==> src/rtl/if_stage_if.sv <==
`default_nettype none
// ============================================================================
//  Module      : if_stage_if
//  Description : Instruction-memory fetch bus (request/ready handshake).
//  Revision    : 1.0 - initial release
// ============================================================================
interface if_stage_if;
    logic        req;
    logic [31:0] addr;
    logic        ready;
    logic [31:0] rdata;

    modport master (output req, output addr, input ready, input rdata);
    modport slave  (input req, input addr, output ready, output rdata);
endinterface
`default_nettype wire

==> src/rtl/if_stage.sv <==
`default_nettype none
// ============================================================================
//  Module      : if_stage
//  Description : MIPS instruction-fetch stage with PC, IF/ID register and
//                a one-entry skid buffer for fetches completing under stall.
//  Revision    : 1.0 - initial release
// ============================================================================
module if_stage #(
    parameter logic [31:0] RESET_PC  = 32'h0000_0000,
    parameter logic [31:0] NOP_INSTR = 32'h0000_0000
) (
    input  wire logic        clk,
    input  wire logic        rst,
    input  wire logic        stall_i,
    input  wire logic        flush_i,
    input  wire logic        redirect_valid_i,
    input  wire logic [31:0] redirect_pc_i,
    if_stage_if.master       imem,
    output logic [31:0]      pc_o,
    output logic             if_id_valid_o,
    output logic [31:0]      if_id_instr_o,
    output logic [31:0]      if_id_pc4_o,
    output logic [31:0]      fetch_count_o
);

    typedef enum logic [1:0] {
        S_BOOT  = 2'd0,
        S_FETCH = 2'd1,
        S_HOLD  = 2'd2
    } state_t;

    state_t      state_q;
    logic        req_q;
    logic [31:0] pc_q;
    logic        valid_q;
    logic [31:0] instr_q;
    logic [31:0] pc4_q;
    logic [31:0] count_q;
    logic [31:0] skid_instr_q;
    logic [31:0] skid_pc4_q;

    logic [31:0] w_pc_inc;

    assign w_pc_inc      = pc_q + 32'd4;
    assign imem.req      = req_q;
    assign imem.addr     = pc_q;
    assign pc_o          = pc_q;
    assign if_id_valid_o = valid_q;
    assign if_id_instr_o = instr_q;
    assign if_id_pc4_o   = pc4_q;
    assign fetch_count_o = count_q;

    always_ff @(posedge clk or posedge rst) begin
        if (rst) begin
            state_q      <= S_BOOT;
            req_q        <= 1'b0;
            pc_q         <= RESET_PC;
            valid_q      <= 1'b0;
            instr_q      <= NOP_INSTR;
            pc4_q        <= 32'd0;
            count_q      <= 32'd0;
            skid_instr_q <= NOP_INSTR;
            skid_pc4_q   <= 32'd0;
        end else if (redirect_valid_i) begin
            // Redirect wins over stall: any response this cycle and the skid are dropped.
            pc_q    <= redirect_pc_i & ~32'd3;
            valid_q <= 1'b0;
            instr_q <= NOP_INSTR;
            pc4_q   <= 32'd0;
            state_q <= S_FETCH;
            req_q   <= 1'b1;
        end else begin
            case (state_q)
                S_BOOT: begin
                    state_q <= S_FETCH;
                    req_q   <= 1'b1;
                    if (flush_i) begin
                        valid_q <= 1'b0;
                        instr_q <= NOP_INSTR;
                        pc4_q   <= 32'd0;
                    end
                end
                S_FETCH: begin
                    if (flush_i) begin
                        // Squashed fetch is still consumed so the PC moves past it.
                        valid_q <= 1'b0;
                        instr_q <= NOP_INSTR;
                        pc4_q   <= 32'd0;
                        if (imem.ready) begin
                            pc_q <= w_pc_inc;
                        end
                    end else if (imem.ready) begin
                        if (stall_i) begin
                            skid_instr_q <= imem.rdata;
                            skid_pc4_q   <= w_pc_inc;
                            state_q      <= S_HOLD;
                            req_q        <= 1'b0;
                        end else begin
                            valid_q <= 1'b1;
                            instr_q <= imem.rdata;
                            pc4_q   <= w_pc_inc;
                            pc_q    <= w_pc_inc;
                            count_q <= count_q + 32'd1;
                        end
                    end else if (!stall_i) begin
                        valid_q <= 1'b0;
                    end
                end
                S_HOLD: begin
                    if (flush_i) begin
                        valid_q <= 1'b0;
                        instr_q <= NOP_INSTR;
                        pc4_q   <= 32'd0;
                        pc_q    <= w_pc_inc;
                        state_q <= S_FETCH;
                        req_q   <= 1'b1;
                    end else if (!stall_i) begin
                        valid_q <= 1'b1;
                        instr_q <= skid_instr_q;
                        pc4_q   <= skid_pc4_q;
                        pc_q    <= w_pc_inc;
                        count_q <= count_q + 32'd1;
                        state_q <= S_FETCH;
                        req_q   <= 1'b1;
                    end
                end
                default: begin
                    state_q <= S_BOOT;
                    req_q   <= 1'b0;
                end
            endcase
        end
    end

endmodule
`default_nettype wire

==> src/flat_wrapper.sv <==
// flat-port wrapper written by rule: the top's interface ports become plain ports
module if_stage_flat 
#(
    parameter logic [31:0] RESET_PC  = 32'h0000_0000,
    parameter logic [31:0] NOP_INSTR = 32'h0000_0000
)
  (clk, rst, stall_i, flush_i, redirect_valid_i, redirect_pc_i, pc_o, if_id_valid_o, if_id_instr_o, if_id_pc4_o, fetch_count_o, imem_req, imem_addr, imem_ready, imem_rdata);
  if_stage_if imem_i ();
  input  wire logic clk;
  input  wire logic rst;
  input  wire logic stall_i;
  input  wire logic flush_i;
  input  wire logic redirect_valid_i;
  input  wire logic [31:0] redirect_pc_i;
  output logic [31:0] pc_o;
  output logic if_id_valid_o;
  output logic [31:0] if_id_instr_o;
  output logic [31:0] if_id_pc4_o;
  output logic [31:0] fetch_count_o;
  output wire logic [$bits(imem_i.req)-1:0] imem_req;
  output wire logic [$bits(imem_i.addr)-1:0] imem_addr;
  input wire logic [$bits(imem_i.ready)-1:0] imem_ready;
  input wire logic [$bits(imem_i.rdata)-1:0] imem_rdata;
  assign imem_req = imem_i.req;
  assign imem_addr = imem_i.addr;
  assign imem_i.ready = imem_ready;
  assign imem_i.rdata = imem_rdata;
  if_stage #(.RESET_PC(RESET_PC), .NOP_INSTR(NOP_INSTR)) u_core (.clk(clk), .rst(rst), .stall_i(stall_i), .flush_i(flush_i), .redirect_valid_i(redirect_valid_i), .redirect_pc_i(redirect_pc_i), .imem(imem_i), .pc_o(pc_o), .if_id_valid_o(if_id_valid_o), .if_id_instr_o(if_id_instr_o), .if_id_pc4_o(if_id_pc4_o), .fetch_count_o(fetch_count_o));
endmodule
==> config.mk <==
export PLATFORM = ihp-sg13g2
export DESIGN_NAME = if_stage_flat
export DESIGN_NICKNAME = d
export VERILOG_FILES = /design/src/rtl/if_stage_if.sv /design/src/rtl/if_stage.sv /design/src/flat_wrapper.sv
export SDC_FILE = /design/constraint.sdc
export NUM_CORES = 1
export LEC_CHECK = 0
export ABC_CLOCK_PERIOD_IN_PS = 3730
export BUFFER_PORTS_ARGS = -buffer_cell sg13g2_buf_2
export CORE_ASPECT_RATIO = 1.75
export CORE_MARGIN = 35
export CORE_UTILIZATION = 49
export CTS_BUF_LIST = sg13g2_buf_8 sg13g2_buf_16
export DETAILED_ROUTE_END_ITERATION = 16
export PLACE_DENSITY = 0.76
export SKIP_LAST_GASP = 1
export SYNTH_ARGS = -nofsm -noshare
export SYNTH_HDL_FRONTEND = slang
export SYNTH_SLANG_ARGS = --single-unit
==> constraint.sdc <==
create_clock -name clk -period 3.73 [get_ports clk]
set_clock_uncertainty 0.05 [all_clocks]
set_input_delay 0.1865 -clock clk [delete_from_list [all_inputs] [get_ports clk]]
set_output_delay 0.1865 -clock clk [all_outputs]
set_load 0.01 [all_outputs]
Word-level counts from Yosys, hierarchy flattened:

Cells that the tools add are included.
Widths: inputs -> output; s select.

* add/subtract/negate cells: 2
* equality and inequality tests: 13
* multiplexer cells: 49
* bitwise operators: 2
* reduce and logical (&&, ||, !) cells: 10

Operators with widths (count)
* $mux 32: 23
* $pmux 32 s3: 2
* $pmux 32 s2: 2
* $add 32x1->32 const B: 1
* $add 32x3->32 const B: 1
* $reduce_and 5->1: 3
* $mux 1: 13
* $mux 2: 6
* $ne 3x3->1 const B: 4
* $ne 4x4->1 const B: 3
* $ne 2x2->1 const B: 3
* $pmux 1 s3: 2
* $pmux 2 s3: 1
* $ne 5x5->1 const B: 1
* $reduce_and 4->1: 1
* $reduce_bool 4->1: 1
* $reduce_and 3->1: 1
* $reduce_bool 3->1: 1
* $eq 2x1->1 const B: 1
* $eq 2x2->1 const B: 1
* $logic_not 2->1: 1
* $not 1->1: 2
* $reduce_and 2->1: 1
* $reduce_bool 2->1: 1

* bits in registers: 196

Depth between registers and ports, before layout:

Gate-level depths: netlist of run 1.

* word-level depth: 6
* gate-level depth with buffers: 9

Least setup slack after synthesis of run 1:

Ideal clock, no wire load.

* kind: flip-flop to flip-flop
* from: register u_core.state_q[0]
* to: register u_core.count_q[24] (netlist: u_core.fetch_count_o[24])
* data arrival time: 1.270 ns
* setup slack: 2.286 ns
* cell stages (with the launch flop): 9
* cells stage by stage: dfrbpq_1 -> buf_8 -> nand3b_1 -> a21o_1 -> buf_4 -> nor4_2 -> buf_8 -> nand3_1 -> xnor2_1

* cells in the longest elaborated chain, start to end: 3
* elaborated cells between the ends (all ways): 8
* classes of those cells: eq/ne: 5; mux: 1; reduce/logical: 2

RTL lines
* start: declaration: RTL line if_stage.sv:32 `state_t state_q;`
* start signal: assignment: RTL line if_stage.sv:55 `state_q <= S_BOOT;`
* start signal: assignment: RTL line if_stage.sv:70 `state_q <= S_FETCH;`
* start signal: assignment: RTL line if_stage.sv:75 `state_q <= S_FETCH;`
* $eq 2x1->1 / $eq 2x2->1 (equally long branches): RTL line if_stage.sv:73 `case (state_q)`
* $ne 2x2->1 (no line) / $reduce_bool 2->1 (equally long branches)
* $reduce_and 5->1 (no line)
* end signal: assignment: RTL line if_stage.sv:103 `count_q <= count_q + 32'd1;`
* end signal: assignment: RTL line if_stage.sv:122 `count_q <= count_q + 32'd1;`
* end: declaration: RTL line if_stage.sv:38 `logic [31:0] count_q;`

Several ways; a longest one is shown, not always the timed one.
A chain may end at the register's enable or synchronous reset.

Worst setup path in the final report of run 1:

* from: register u_core.pc_q[3] (netlist: u_core.imem.addr[3])
* to: register u_core.pc4_q[28] (netlist: u_core.if_id_pc4_o[28])

* cells in the longest elaborated chain, start to end: 6

RTL lines
* start: declaration: RTL line if_stage.sv:34 `logic [31:0] pc_q;`
* start signal: assignment: RTL line if_stage.sv:66 `pc_q <= redirect_pc_i & ~32'd3;`
* start signal: assignment: RTL line if_stage.sv:90 `pc_q <= w_pc_inc;`
* start signal: assignment: RTL line if_stage.sv:102 `pc_q <= w_pc_inc;`
* $add 32x3->32: RTL line if_stage.sv:44 `assign w_pc_inc = pc_q + 32'd4;`
* $mux 32: RTL line if_stage.sv:93 `if (stall_i) begin`
* $mux 32: RTL line if_stage.sv:92 `end else if (imem.ready) begin`
* $mux 32: RTL line if_stage.sv:84 `if (flush_i) begin`
* $pmux 32 s3: RTL line if_stage.sv:73
* $mux 32: RTL line if_stage.sv:64 `end else if (redirect_valid_i) begin`
* end signal: assignment: RTL line if_stage.sv:101 `pc4_q <= w_pc_inc;`
* end signal: assignment: RTL line if_stage.sv:120 `pc4_q <= skid_pc4_q;`
* end: declaration: RTL line if_stage.sv:37 `logic [31:0] pc4_q;`

No other way between the ends. The select of a mux whose other input is x is not followed.

==> results of run 1 <==
[report_power, final]
| group | internal, mW | switching [mW] | total (mW) |
|---|---|---|---|
| clock | 1.27 | 0.629 | 1.90 |
| sequential | 3.07 | 0.113 | 3.18 |
| combinational | 0.254 | 0.249 | 0.503 |
| total | 4.60 | 0.991 | 5.59 |
[flip-flops by register name, summed over array words and instances (netlist names)]
signal / count
u_core.state_q: 2
u_core.if_id_pc4_o: 31
u_core.skid_pc4_q: 30
u_core.if_id_instr_o: 32
u_core.fetch_count_o: 32
u_core.if_id_valid_o: 1
u_core.imem.addr: 30
u_core.skid_instr_q: 32
[through the flow]
step / hold slack [ns] / cells / worst slack (ns) / cell area (um2) / power (mW)
final: 0.1041 / 1241 / 1.506 / 21090 / 5.591
after global routing: 0.08992 / 1241 / 1.368 / 21090 / 5.765
after CTS: 0.08159 / 1241 / 1.506 / 21090 / 5.615
after detailed placement: 0.2245 / 1127 / 1.500 / 18550 / 3.665
after global placement: 0.2202 / 1127 / 1.605 / 18550 / 3.645
after floorplan: 0.2315 / 910 / 0.06197 / 16670 / 3.490
[worst max path at each step]
stage / depth (start not counted) / to / slack, ns
2_1_floorplan: 1 / u_core.fetch_count_o[0]$_DFFE_PP0P_ / 0.06
3_3_place_gp: 8 / u_core.skid_pc4_q[6]$_DFFE_PP0P_ / 1.61
3_5_place_dp: 7 / u_core.if_id_pc4_o[28]$_DFFE_PP0P_ / 1.50
4_1_cts: 7 / u_core.if_id_pc4_o[28]$_DFFE_PP0P_ / 1.51
5_1_grt: 7 / u_core.if_id_pc4_o[28]$_DFFE_PP0P_ / 1.37
6_report: 7 / u_core.if_id_pc4_o[28]$_DFFE_PP0P_ / 1.51
[kinds of logic after synthesis]
| family | count (synthesis) | share of synthesized area |
|---|---|---|
| flops | 190 | 0.5591 |
| xor+xnor | 89 | 0.07759 |
| other cells | 1 | 0.0004359 |
| simple gates | 262 | 0.1362 |
| compound gates | 166 | 0.09602 |
| mux | 62 | 0.06757 |
| buf+inv | 137 | 0.06310 |
[cell usage in the layout, fill, tap and decap left out, types with 5 or more instances in the layout]
cell type and instances:
buf_2 225, o21ai_1 94, xnor2_1 46, mux2_1 62, and4_1 6, buf_8 33, dlygate4sd3_1 63, a21oi_1 24
inv_1 30, nor3_1 7, nor2_1 33, buf_1 101, a22oi_1 45, nand3_1 34, buf_16 16, and2_1 8
xor2_1 43, nand2_1 118, dfrbpq_1 190, nor2b_1 5, and3_1 7, nand4_1 26
[synthesized netlist by cell type, drive strengths merged, types with 2 or more instances]
cell | number | area share
a21o | 2 | 0.0015
a21oi | 24 | 0.013
a22oi | 45 | 0.029
and2 | 8 | 0.0044
and3 | 7 | 0.0053
and4 | 6 | 0.0052
buf | 109 | 0.054
dfrbpq | 190 | 0.56
inv | 28 | 0.0092
mux2 | 62 | 0.068
nand2 | 118 | 0.051
nand2b | 2 | 0.0011
nand3 | 34 | 0.019
nand4 | 26 | 0.017
nor2 | 34 | 0.015
nor2b | 5 | 0.0027
nor3 | 11 | 0.0077
nor4 | 5 | 0.0039
o21ai | 94 | 0.051
or2 | 4 | 0.0022
xnor2 | 46 | 0.040
xor2 | 43 | 0.037
[routing by layer]
| metal | global-route usage | up-vias | part of all wire |
|---|---|---|---|
| Metal5 | 0 | - | 0 |
| Metal4 | 0.001652 | 0 | 0.020 |
| Metal3 | 0.1147 | 127 | 0.41 |
| Metal2 | 0.2033 | 3532 | 0.57 |
| Metal1 | - | 3878 | - |
[critical path, stage by stage (launching register included)]
cell and delay, ns:
dfrbpq_1 0.28, nand3_1 0.38, nor4_1 0.53, buf_1 0.25
buf_1 0.18, nand4_1 0.15, xor2_1 0.14, o21ai_1 0.11
[repair_timing]
action / in CTS / in global routing
hold buffers: 63 / 0
hold endpoints to repair: 93 / 0
endpoints found under the setup margin: 0 / 0
[cell type report]
cell class              count  share of cell area
flip-flops and latches    190              0.4413
multi-input cells         579              0.2980
inverters                  28            0.007226
clock buffers              49             0.07131
tie cells                   4            0.001376
repair buffers            389              0.1803
clock inverters             2           0.0005161
==> key figures, run 1 <==
Setup path
  – Worst EP arrival: 2.40 ns
  – Worst setup path class: reg2reg
  – Worst r2r dst: u_core.if_id_pc4_o[28]$_DFFE_PP0P_
  – CP Data Required Time: 3.90 ns
  – Element type at the critical path end: flip-flop
  – Reg2reg start: u_core.imem.addr[3]$_DFFE_PP0P_
  – R2r worst-path depth: 7
  – Worst reg-to-reg setup slack: 1.51 ns
  – Critical-path maximum fanout: 8
  – Critical path launch point: u_core.imem.addr[3]$_DFFE_PP0P_
  – Crit start category: flip-flop

STA
  – Final hold violation count: 0
  – Setup repair after global routing missed its margin: false
  – Post-Route Setup TNS: 0 ns
  – Worst-case headroom to the max-slew limit: 0.7932
  – Pins over their slew limit: 0
  – Pins over their fanout limit: 1
  – Clock period minus final worst setup slack: 2.224 ns
  – Final setup vio count: 0
  – Maximum frequency from static timing analysis: 449.7 MHz
  – Tightest Pin Transition: 0.5186 ns
  – Final Cycle Share: 0.5962

GRT
  – Number of global-route vias before repair: 7673
  – Residual overflow from global routing: 0
  – Number of antenna violations at the first check in global routing: 0
  – Global Route Usage Sum: 0.07740
  – First-pass GRT wire length: 57820 um
  – Maximum number of pins on one net before global-route repair: 17

Clock tree
  – Clock sink count: 190
  – Root buffer cell: buf_8
  – Clock buffer count from CTS: 49
  – CTS HTree Levels: 5
  – Clock tree from TritonCTS: done
  – Clock latency of the later-clocked register in the worst-skew pair: 0.37 ns
  – Post-CTS resize count: 0
  – Number of buffers added for setup after CTS: 0
  – Maximum buffer depth of the clock tree: 3
  – Clock transition time at the flip-flop clock pins of the worst setup and hold paths: 0.03 ns

Synth
  – Post-synthesis area per instance: 18.36 um2
  – Count of different cell masters after synthesis: 32
  – Synthesis-stage register bit count: 190
  – Post-Syn Instances: 907
  – Portion of the post-synthesis area used by sequential elements: 0.5591
  – Mapped cell area: 0.01665 mm2
  – Synth warn: 1
  – Synth Flop Type: dfrbpq_1

Cells and area
  – Area grow syn2layout: 26.68%
  – Antenna diode count: 0
  – Fill cells: 1613
  – Area of combinational cells with multiple inputs: 0.006285 mm2
  – Count of nets after finishing: 1311
  – Utilization after layout: 0.6363
  – Storage element area: 0.009308 mm2
  – Fraction of final layout cells sized beyond drive strength 1: 0.2256

Flow run
  – Maxcap violations: 0

Route
  – DRC violation count after routing: 0
  – Vias after detailed routing: 7537
  – Routed Wire Length: 39150 um
  – Post-route antenna net violation count: 0
  – Routed wire length on Metal3: 16230 um
  – Metal2 Wirelength: 22130 um
  – Routed wirelength normalized by instance count: 31.55 um
  – Number of optimization iterations in the first detailed-route pass: 4
  – Iter 0 DRT Violations: 375
  – Via-per-instance ratio: 6.073
  – Routed Metal4 length: 786 um

Floorplan
  – Floorplan die area: 0.06570 mm2
  – Top-level I/O count: 232
  – Number of standard-cell rows in the floorplan: 63
  – Tapcells inserted: 0
  – Effective utilization at floorplan: 0.5023
  – CORE AREA: 0.03315 mm2
  – Floorplan die width: 209.3 um
  – Vertical die dimension: 313.9 um

Placement
  – Total half-perimeter wirelength after legalization and detailed placement: 29890 um
  – # port buffers: 225
  – Placer Congestion: 0.5349

Power and ir drop
  – Maximum ir drop on the vdd rail: 2497 uV
  – Power density over the cells: 265.1 mW/mm2
  – LEAKAGE: 915.1 nW

Run status
  – Run status: finished, violations left
  – Failing checks: fanout limit

Worst hold path
  – Kind of path behind the tightest hold check: in2async
No activity file was read; power rests on OpenSTA's default activity.
==> run 2, diff against run 1 <==
--- a/config.mk
+++ b/config.mk
@@ -5,7 +5,7 @@
 export SDC_FILE = /design/constraint.sdc
 export NUM_CORES = 1
 export LEC_CHECK = 0
-export ABC_CLOCK_PERIOD_IN_PS = 3730
+export ABC_CLOCK_PERIOD_IN_PS = 1900
 export BUFFER_PORTS_ARGS = -buffer_cell sg13g2_buf_2
 export CORE_ASPECT_RATIO = 1.75
 export CORE_MARGIN = 35
==> constraint.sdc (replaced) <==
create_clock -name clk -period 1.9 [get_ports clk]
set_clock_uncertainty 0.05 [all_clocks]
set_input_delay 0.095 -clock clk [delete_from_list [all_inputs] [get_ports clk]]
set_output_delay 0.095 -clock clk [all_outputs]
set_load 0.01 [all_outputs]
==> run 2 against run 1 <==
  * Final cell count is 2.1% higher
  * Worst setup slack worse by 1.2 ns
  * Largest cell class unchanged
  * The run still ends with fanout limit unresolved
  * Register-to-register slack worse by 1.2 ns
  * Maximum frequency is 37% higher
  * Non-clock buffer count is 26 higher
  * Combinational power is 100% higher
==> key figures, run 2 (synthesis results as in run 1) <==
Placement
  – # port buffers: 225
  – Total half-perimeter wirelength after legalization and detailed placement: 31010 um
  – Placer Congestion: 0.5427
  – Setup WS pre-CTS: 0.2866 ns

Route
  – Iter 0 DRT Violations: 513
  – Routed wirelength normalized by instance count: 31.76 um
  – Post-route antenna net violation count: 0
  – Via-per-instance ratio: 6.123
  – Routed Wire Length: 40240 um
  – Metal2 Wirelength: 22670 um
  – DRC violation count after routing: 0
  – Number of optimization iterations in the first detailed-route pass: 5
  – Routed wire length on Metal3: 16740 um
  – Vias after detailed routing: 7758
  – Routed Metal4 length: 833 um

STA
  – Tightest Pin Transition: 0.4280 ns
  – Final setup vio count: 0
  – Maximum frequency from static timing analysis: 615.3 MHz
  – Pins over their slew limit: 0
  – Setup repair after global routing missed its margin: false
  – Clock period minus final worst setup slack: 1.625 ns
  – Pins over their fanout limit: 1
  – Final WS setup: 0.2748 ns
  – Final Cycle Share: 0.8554
  – Post-Route Setup TNS: 0 ns
  – Worst-case headroom to the max-slew limit: 0.8293
  – Final hold violation count: 0

Floorplan
  – Number of standard-cell rows in the floorplan: 63
  – CORE AREA: 0.03315 mm2
  – Top-level I/O count: 232
  – Tapcells inserted: 0
  – Effective utilization at floorplan: 0.5023
  – Floorplan die area: 0.06570 mm2
  – Floorplan die width: 209.3 um
  – Vertical die dimension: 313.9 um

Clock tree
  – Clock sink count: 190
  – Clock transition time at the flip-flop clock pins of the worst setup and hold paths: 0.03 ns
  – Post-CTS resize count: 0
  – Clock tree from TritonCTS: done
  – Clock buffer count from CTS: 49
  – Root buffer cell: buf_8
  – CTS HTree Levels: 5
  – Maximum buffer depth of the clock tree: 3
  – Number of buffers added for setup after CTS: 0
  – Clock latency of the later-clocked register in the worst-skew pair: 0.37 ns

Power and ir drop
  – Share of total power in the clock network: 0.338
  – Sw frac: 0.1763
  – P_int: 9.051 mW
  – Net Switching: 1.937 mW
  – LEAKAGE: 907.4 nW
  – Power density over the cells: 513.2 mW/mm2
  – Relative contribution of sequential cells to total power: 0.570
  – Logic pwr share: 0.092
  – Maximum ir drop on the vdd rail: 9406 uV

Setup path
  – Worst EP arrival: 1.83 ns
  – Crit-path leading delay family: simple AND/OR/NAND/NOR gates
  – Worst setup path class: reg2reg
  – Element type at the critical path end: flip-flop
  – Crit start category: flip-flop
  – Peak per-stage delay on the critical path: 0.30 ns
  – Critical-path maximum fanout: 8
  – Ordered cell list for the critical path: nand3b_1 -> a21o_1 -> nor4_2 -> buf_1 -> nand4_1 -> xnor2_1
  – Library cell contributing the largest single delay on the critical path: nor4_2
  – CP Data Required Time: 2.10 ns
  – Count of buffering cells on the critical path with inverters included: 1

Worst hold path
  – Kind of path behind the tightest hold check: in2reg

Run status
  – Failing checks: fanout limit
  – Run status: finished, violations left

GRT
  – Number of global-route vias before repair: 7891
  – Maximum number of pins on one net before global-route repair: 17
  – Number of antenna violations at the first check in global routing: 0
  – First-pass GRT wire length: 59400 um
  – Residual overflow from global routing: 0
  – Global Route Usage Sum: 0.07947

Cells and area
  – Most frequent cells in the layout: buf_2 (230), dfrbpq_1 (190), nand2_1 (118)
  – Antenna diode count: 0
  – Most common cell after layout, fill and taps aside: buf_2
  – Count of nets after finishing: 1337
  – Area grow syn2layout: 28.59%
  – Fraction of final layout cells sized beyond drive strength 1: 0.2305

Flow run
  – Maxcap violations: 0
run 2: power by group through the flow:
| stage | registers (mW) | logic, mW | clock network [mW] |
|---|---|---|---|
| 6_report | 6.26 | 1.01 | 3.71 |
| 5_1_grt | 6.29 | 1.12 | 3.92 |
| 4_1_cts | 6.26 | 1.02 | 3.76 |
| 3_5_place_dp | 6.30 | 0.926 | 0 |
| 3_3_place_gp | 6.28 | 0.905 | 0 |
| 2_1_floorplan | 6.26 | 0.543 | 0 |
run 2: worst register-to-register path: stages (launching register included):
cell,delay [ns]
dfrbpq_1,0.25
nand3b_1,0.16
a21o_1,0.23
nor4_2,0.30
buf_1,0.23
nand4_1,0.16
xnor2_1,0.11
run 2: layer usage:
layer / vias to the layer above / global-route usage / share of wire
Metal1: 3944 / - / -
Metal2: 3651 / 0.2123 / 0.56
Metal3: 161 / 0.1158 / 0.42
Metal4: 2 / 0.0005948 / 0.021
Metal5: - / 0 / 0.000099
run 2: final cells by class:
| class | count | area (um2) |
|---|---|---|
| Fill cell | 1544 | 11740 |
| Sequential cell | 190 | 9308 |
| Multi-Input combinational cell | 579 | 6285 |
| Timing Repair Buffer | 415 | 4117 |
| Clock buffer | 49 | 1504 |
| Inverter | 28 | 157.9 |
| Tie cell | 4 | 29.03 |
| Clock inverter | 2 | 10.89 |
run 2: path summary, 6_finish.rpt:
path                                                      start                              endpoint  slack (ns)  cells after the start
max in group asynchronous                                   rst      u_core.imem.addr[17]$_DFFE_PP0P_        1.19                      5
hold reg to reg            u_core.if_id_instr_o[17]$_DFFE_PP0P_  u_core.if_id_instr_o[17]$_DFFE_PP0P_        0.23                      2
setup / recovery                  u_core.state_q[0]$_DFFE_PP0P_  u_core.fetch_count_o[25]$_DFFE_PP0P_        0.27                      6
hold / removal                                          flush_i         u_core.state_q[0]$_DFFE_PP0P_        0.03                      4
setup reg to reg                  u_core.state_q[0]$_DFFE_PP0P_  u_core.fetch_count_o[25]$_DFFE_PP0P_        0.27                      6
min in group asynchronous                                   rst    u_core.skid_instr_q[1]$_DFFE_PP0P_        0.05                      3
run 2: repair_timing:
item,4_1_cts,5_1_grt
hold buffers,67,0
setup endpoints to repair,0,0
endpoints found under the hold margin,99,0
run 2: stage by stage:
stage	std cells	hold slack (ns)	utilization	instance area, um2	total power [mW]
after CTS	1267	0.004045	0.6459	21410	11.04
after detailed placement	1149	0.2144	0.5672	18800	7.225
after global placement	1149	0.2105	0.5672	18800	7.180
after global routing	1267	0.02115	0.6459	21410	11.33
after floorplan	910	0.1444	-	16680	6.802
final	1267	0.03476	0.6459	21410	10.99
==> run 3, diff against run 2 <==
--- a/config.mk
+++ b/config.mk
@@ -5,7 +5,8 @@
 export SDC_FILE = /design/constraint.sdc
 export NUM_CORES = 1
 export LEC_CHECK = 0
-export ABC_CLOCK_PERIOD_IN_PS = 1900
+export ABC_AREA = 0
+export ABC_CLOCK_PERIOD_IN_PS = 1300
 export BUFFER_PORTS_ARGS = -buffer_cell sg13g2_buf_2
 export CORE_ASPECT_RATIO = 1.75
 export CORE_MARGIN = 35
==> constraint.sdc (replaced) <==
create_clock -name clk -period 1.3 [get_ports clk]
set_clock_uncertainty 0.05 [all_clocks]
set_input_delay 0.065 -clock clk [delete_from_list [all_inputs] [get_ports clk]]
set_output_delay 0.065 -clock clk [all_outputs]
set_load 0.01 [all_outputs]
==> run 3 against run 2 <==
  * The flow finishes with violations (fanout limit, setup timing)
  * Flip-flop and latch count is the same
  * Clock-buffer cell count is the same
  * Critical path depth grew 1
  * Die area is the same
  * Sequential power grew 45%
  * Maximum frequency grew 23%
  * Clock power grew 47%
  * Via count grew 3.8%
  * Hold slack is essentially flat
  * Register-to-register slack lost 0.30 ns
  * Total power grew 48%
  * Highest routed layer is now Metal4
  * Core utilization grew 4.4 points
==> key figures, run 3 (synthesis results as in run 1) <==
Cells and area
  – Count of nets after finishing: 1430
  – Most common cell after layout, fill and taps aside: buf_2
  – Antenna diode count: 0
  – Area grow syn2layout: 37.40%
  – Most frequent cells in the layout: buf_2 (258), dfrbpq_1 (178), buf_1 (136)
  – Utilization after layout: 0.6901
  – Fraction of final layout cells sized beyond drive strength 1: 0.2854

Floorplan
  – Top-level I/O count: 232
  – Tapcells inserted: 0
  – CORE AREA: 0.03315 mm2
  – Floorplan die width: 209.3 um
  – Effective utilization at floorplan: 0.5023
  – Number of standard-cell rows in the floorplan: 63
  – Vertical die dimension: 313.9 um
  – Floorplan die area: 0.06570 mm2

Power and ir drop
  – Relative contribution of sequential cells to total power: 0.560
  – Net Switching: 2.892 mW
  – LEAKAGE: 863.8 nW
  – Overall Power: 16.23 mW
  – Sw frac: 0.1781
  – Power density over the cells: 709.6 mW/mm2
  – Share of total power in the clock network: 0.336
  – Logic pwr share: 0.104
  – P_int: 13.34 mW
  – Maximum ir drop on the vdd rail: 9494 uV

Setup path
  – Critical-path maximum fanout: 6
  – CP Data Required Time: 1.50 ns
  – Library cell contributing the largest single delay on the critical path: nor4_2
  – Ordered cell list for the critical path: and4_1 -> nand3_1 -> nor4_2 -> buf_8 -> buf_8 -> nand4_1 -> xnor2_1
  – Cell repeated most along the worst path: buf_8
  – Element type at the critical path end: flip-flop
  – Crit start category: flip-flop
  – Peak per-stage delay on the critical path: 0.20 ns
  – Worst setup path class: reg2reg
  – Worst EP arrival: 1.52 ns

Route
  – DRC violation count after routing: 0
  – Routed Metal4 length: 1218 um
  – Vias after detailed routing: 8055
  – Iter 0 DRT Violations: 445
  – Number of optimization iterations in the first detailed-route pass: 4
  – Post-route antenna net violation count: 0
  – Metal2 Wirelength: 23220 um
  – Routed wirelength normalized by instance count: 30.62 um
  – Via-per-instance ratio: 5.910
  – Routed wire length on Metal3: 17300 um
  – Routed Wire Length: 41730 um
  – Topmost layer with routed signal wires: Metal4

Clock tree
  – CTS HTree Levels: 5
  – Root buffer cell: buf_8
  – Clock transition time at the flip-flop clock pins of the worst setup and hold paths: 0.03 ns
  – Clock latency of the later-clocked register in the worst-skew pair: 0.37 ns
  – Clock tree from TritonCTS: done
  – Maximum buffer depth of the clock tree: 3
  – Clock sink count: 190
  – Clock buffer count from CTS: 49

GRT
  – First-pass GRT wire length: 60840 um
  – Global Route Usage Sum: 0.08129
  – Number of antenna violations at the first check in global routing: 0
  – Residual overflow from global routing: 0
  – Number of global-route vias before repair: 8017
  – Maximum number of pins on one net before global-route repair: 17

STA
  – Tightest Pin Transition: 0.2500 ns
  – Pins over their fanout limit: 1
  – Pins over their slew limit: 0
  – Worst-case headroom to the max-slew limit: 0.9003
  – Worst hold slack: 0.03502 ns
  – Final WS setup: -0.02430 ns
  – Post-Route Setup TNS: -0.09442 ns
  – Final Cycle Share: 1.019
  – Final setup vio count: 9
  – Final hold violation count: 0
  – Setup repair after global routing missed its margin: true
  – Maximum frequency from static timing analysis: 755.1 MHz
  – Clock period minus final worst setup slack: 1.324 ns

Run status
  – Run status: finished, violations left
  – Failing checks: fanout limit, setup timing

Placement
  – Setup WS pre-CTS: -0.1472 ns
  – # port buffers: 225
  – Placer Congestion: 0.5720
  – Total half-perimeter wirelength after legalization and detailed placement: 31520 um

Flow run
  – Maxcap violations: 0

Worst hold path
  – Kind of path behind the tightest hold check: in2reg
[run 3: cell types whose count changed in the layout (fill, tap and decap cells not counted), moves of 12 or more]
cell      before  now
buf_1        112  136
buf_2        230  258
buf_4          2   14
buf_8         37   65
dfrbpq_1     190  178
dfrbpq_2       0   12
[run 3: final cells by class]
type | instances | area (um2)
tie | 4 | 29.03
timing repair buffer | 508 | 5454
multi-input combinational | 579 | 6376
fill | 1403 | 10270
clock buffer | 49 | 1504
inverter | 28 | 157.9
sequential | 190 | 9330
clock inverter | 5 | 27.22
[run 3: what timing repair did]
item	4_1_cts	5_1_grt
pin swaps	9	56
hold buffers	66	0
setup endpoints to repair	30	138
gates resized for setup	9	47
endpoints found under the hold margin	102	0
setup buffers	7	22
[run 3: final timing paths]
path | start | end | slack (ns) | depth (start not counted)
min in group asynchronous | rst | u_core.fetch_count_o[29]$_DFFE_PP0P_ | 0.40 | 4
max in group asynchronous | rst | u_core.if_id_pc4_o[27]$_DFFE_PP0P_ | 0.37 | 6
setup / recovery | u_core.fetch_count_o[10]$_DFFE_PP0P_ | u_core.fetch_count_o[25]$_DFFE_PP0P_ | -0.02 | 7
setup reg to reg | u_core.fetch_count_o[10]$_DFFE_PP0P_ | u_core.fetch_count_o[25]$_DFFE_PP0P_ | -0.02 | 7
hold reg to reg | u_core.if_id_pc4_o[6]$_DFFE_PP0P_ | u_core.if_id_pc4_o[6]$_DFFE_PP0P_ | 0.23 | 2
hold / removal | imem_ready | u_core.state_q[0]$_DFFE_PP0P_ | 0.04 | 4
[run 3: worst max-delay path, delay by kind of cell, from the launching register on]
family / cells / cell delay (ns)
and+or+nand+nor: 4 / 0.64
DFF: 1 / 0.19
buffers and inverters: 2 / 0.21
xor gates and xnor gates: 1 / 0.12
[run 3: power groups by stage]
stage	registers [mW]	clock network (mW)	logic, mW
final	9.09	5.45	1.70
after global routing	9.13	5.75	1.85
after CTS	9.08	5.50	1.66
after detailed placement	9.14	0	1.50
after global placement	9.11	0	1.47
after floorplan	9.16	0	0.816
[run 3: stage by stage]
step | instance area [um2] | std cells
6_report | 22880 | 1363
5_1_grt | 22880 | 1363
4_1_cts | 22480 | 1342
3_5_place_dp | 19780 | 1216
3_3_place_gp | 19740 | 1211
2_1_floorplan | 16810 | 910
[run 3: per-layer routing]
layer,vias to the layer above,global-route usage
Metal3,186,0.1211
Metal1,4125,-
Metal5,-,0
Metal2,3744,0.2139
Metal4,0,0.0005287
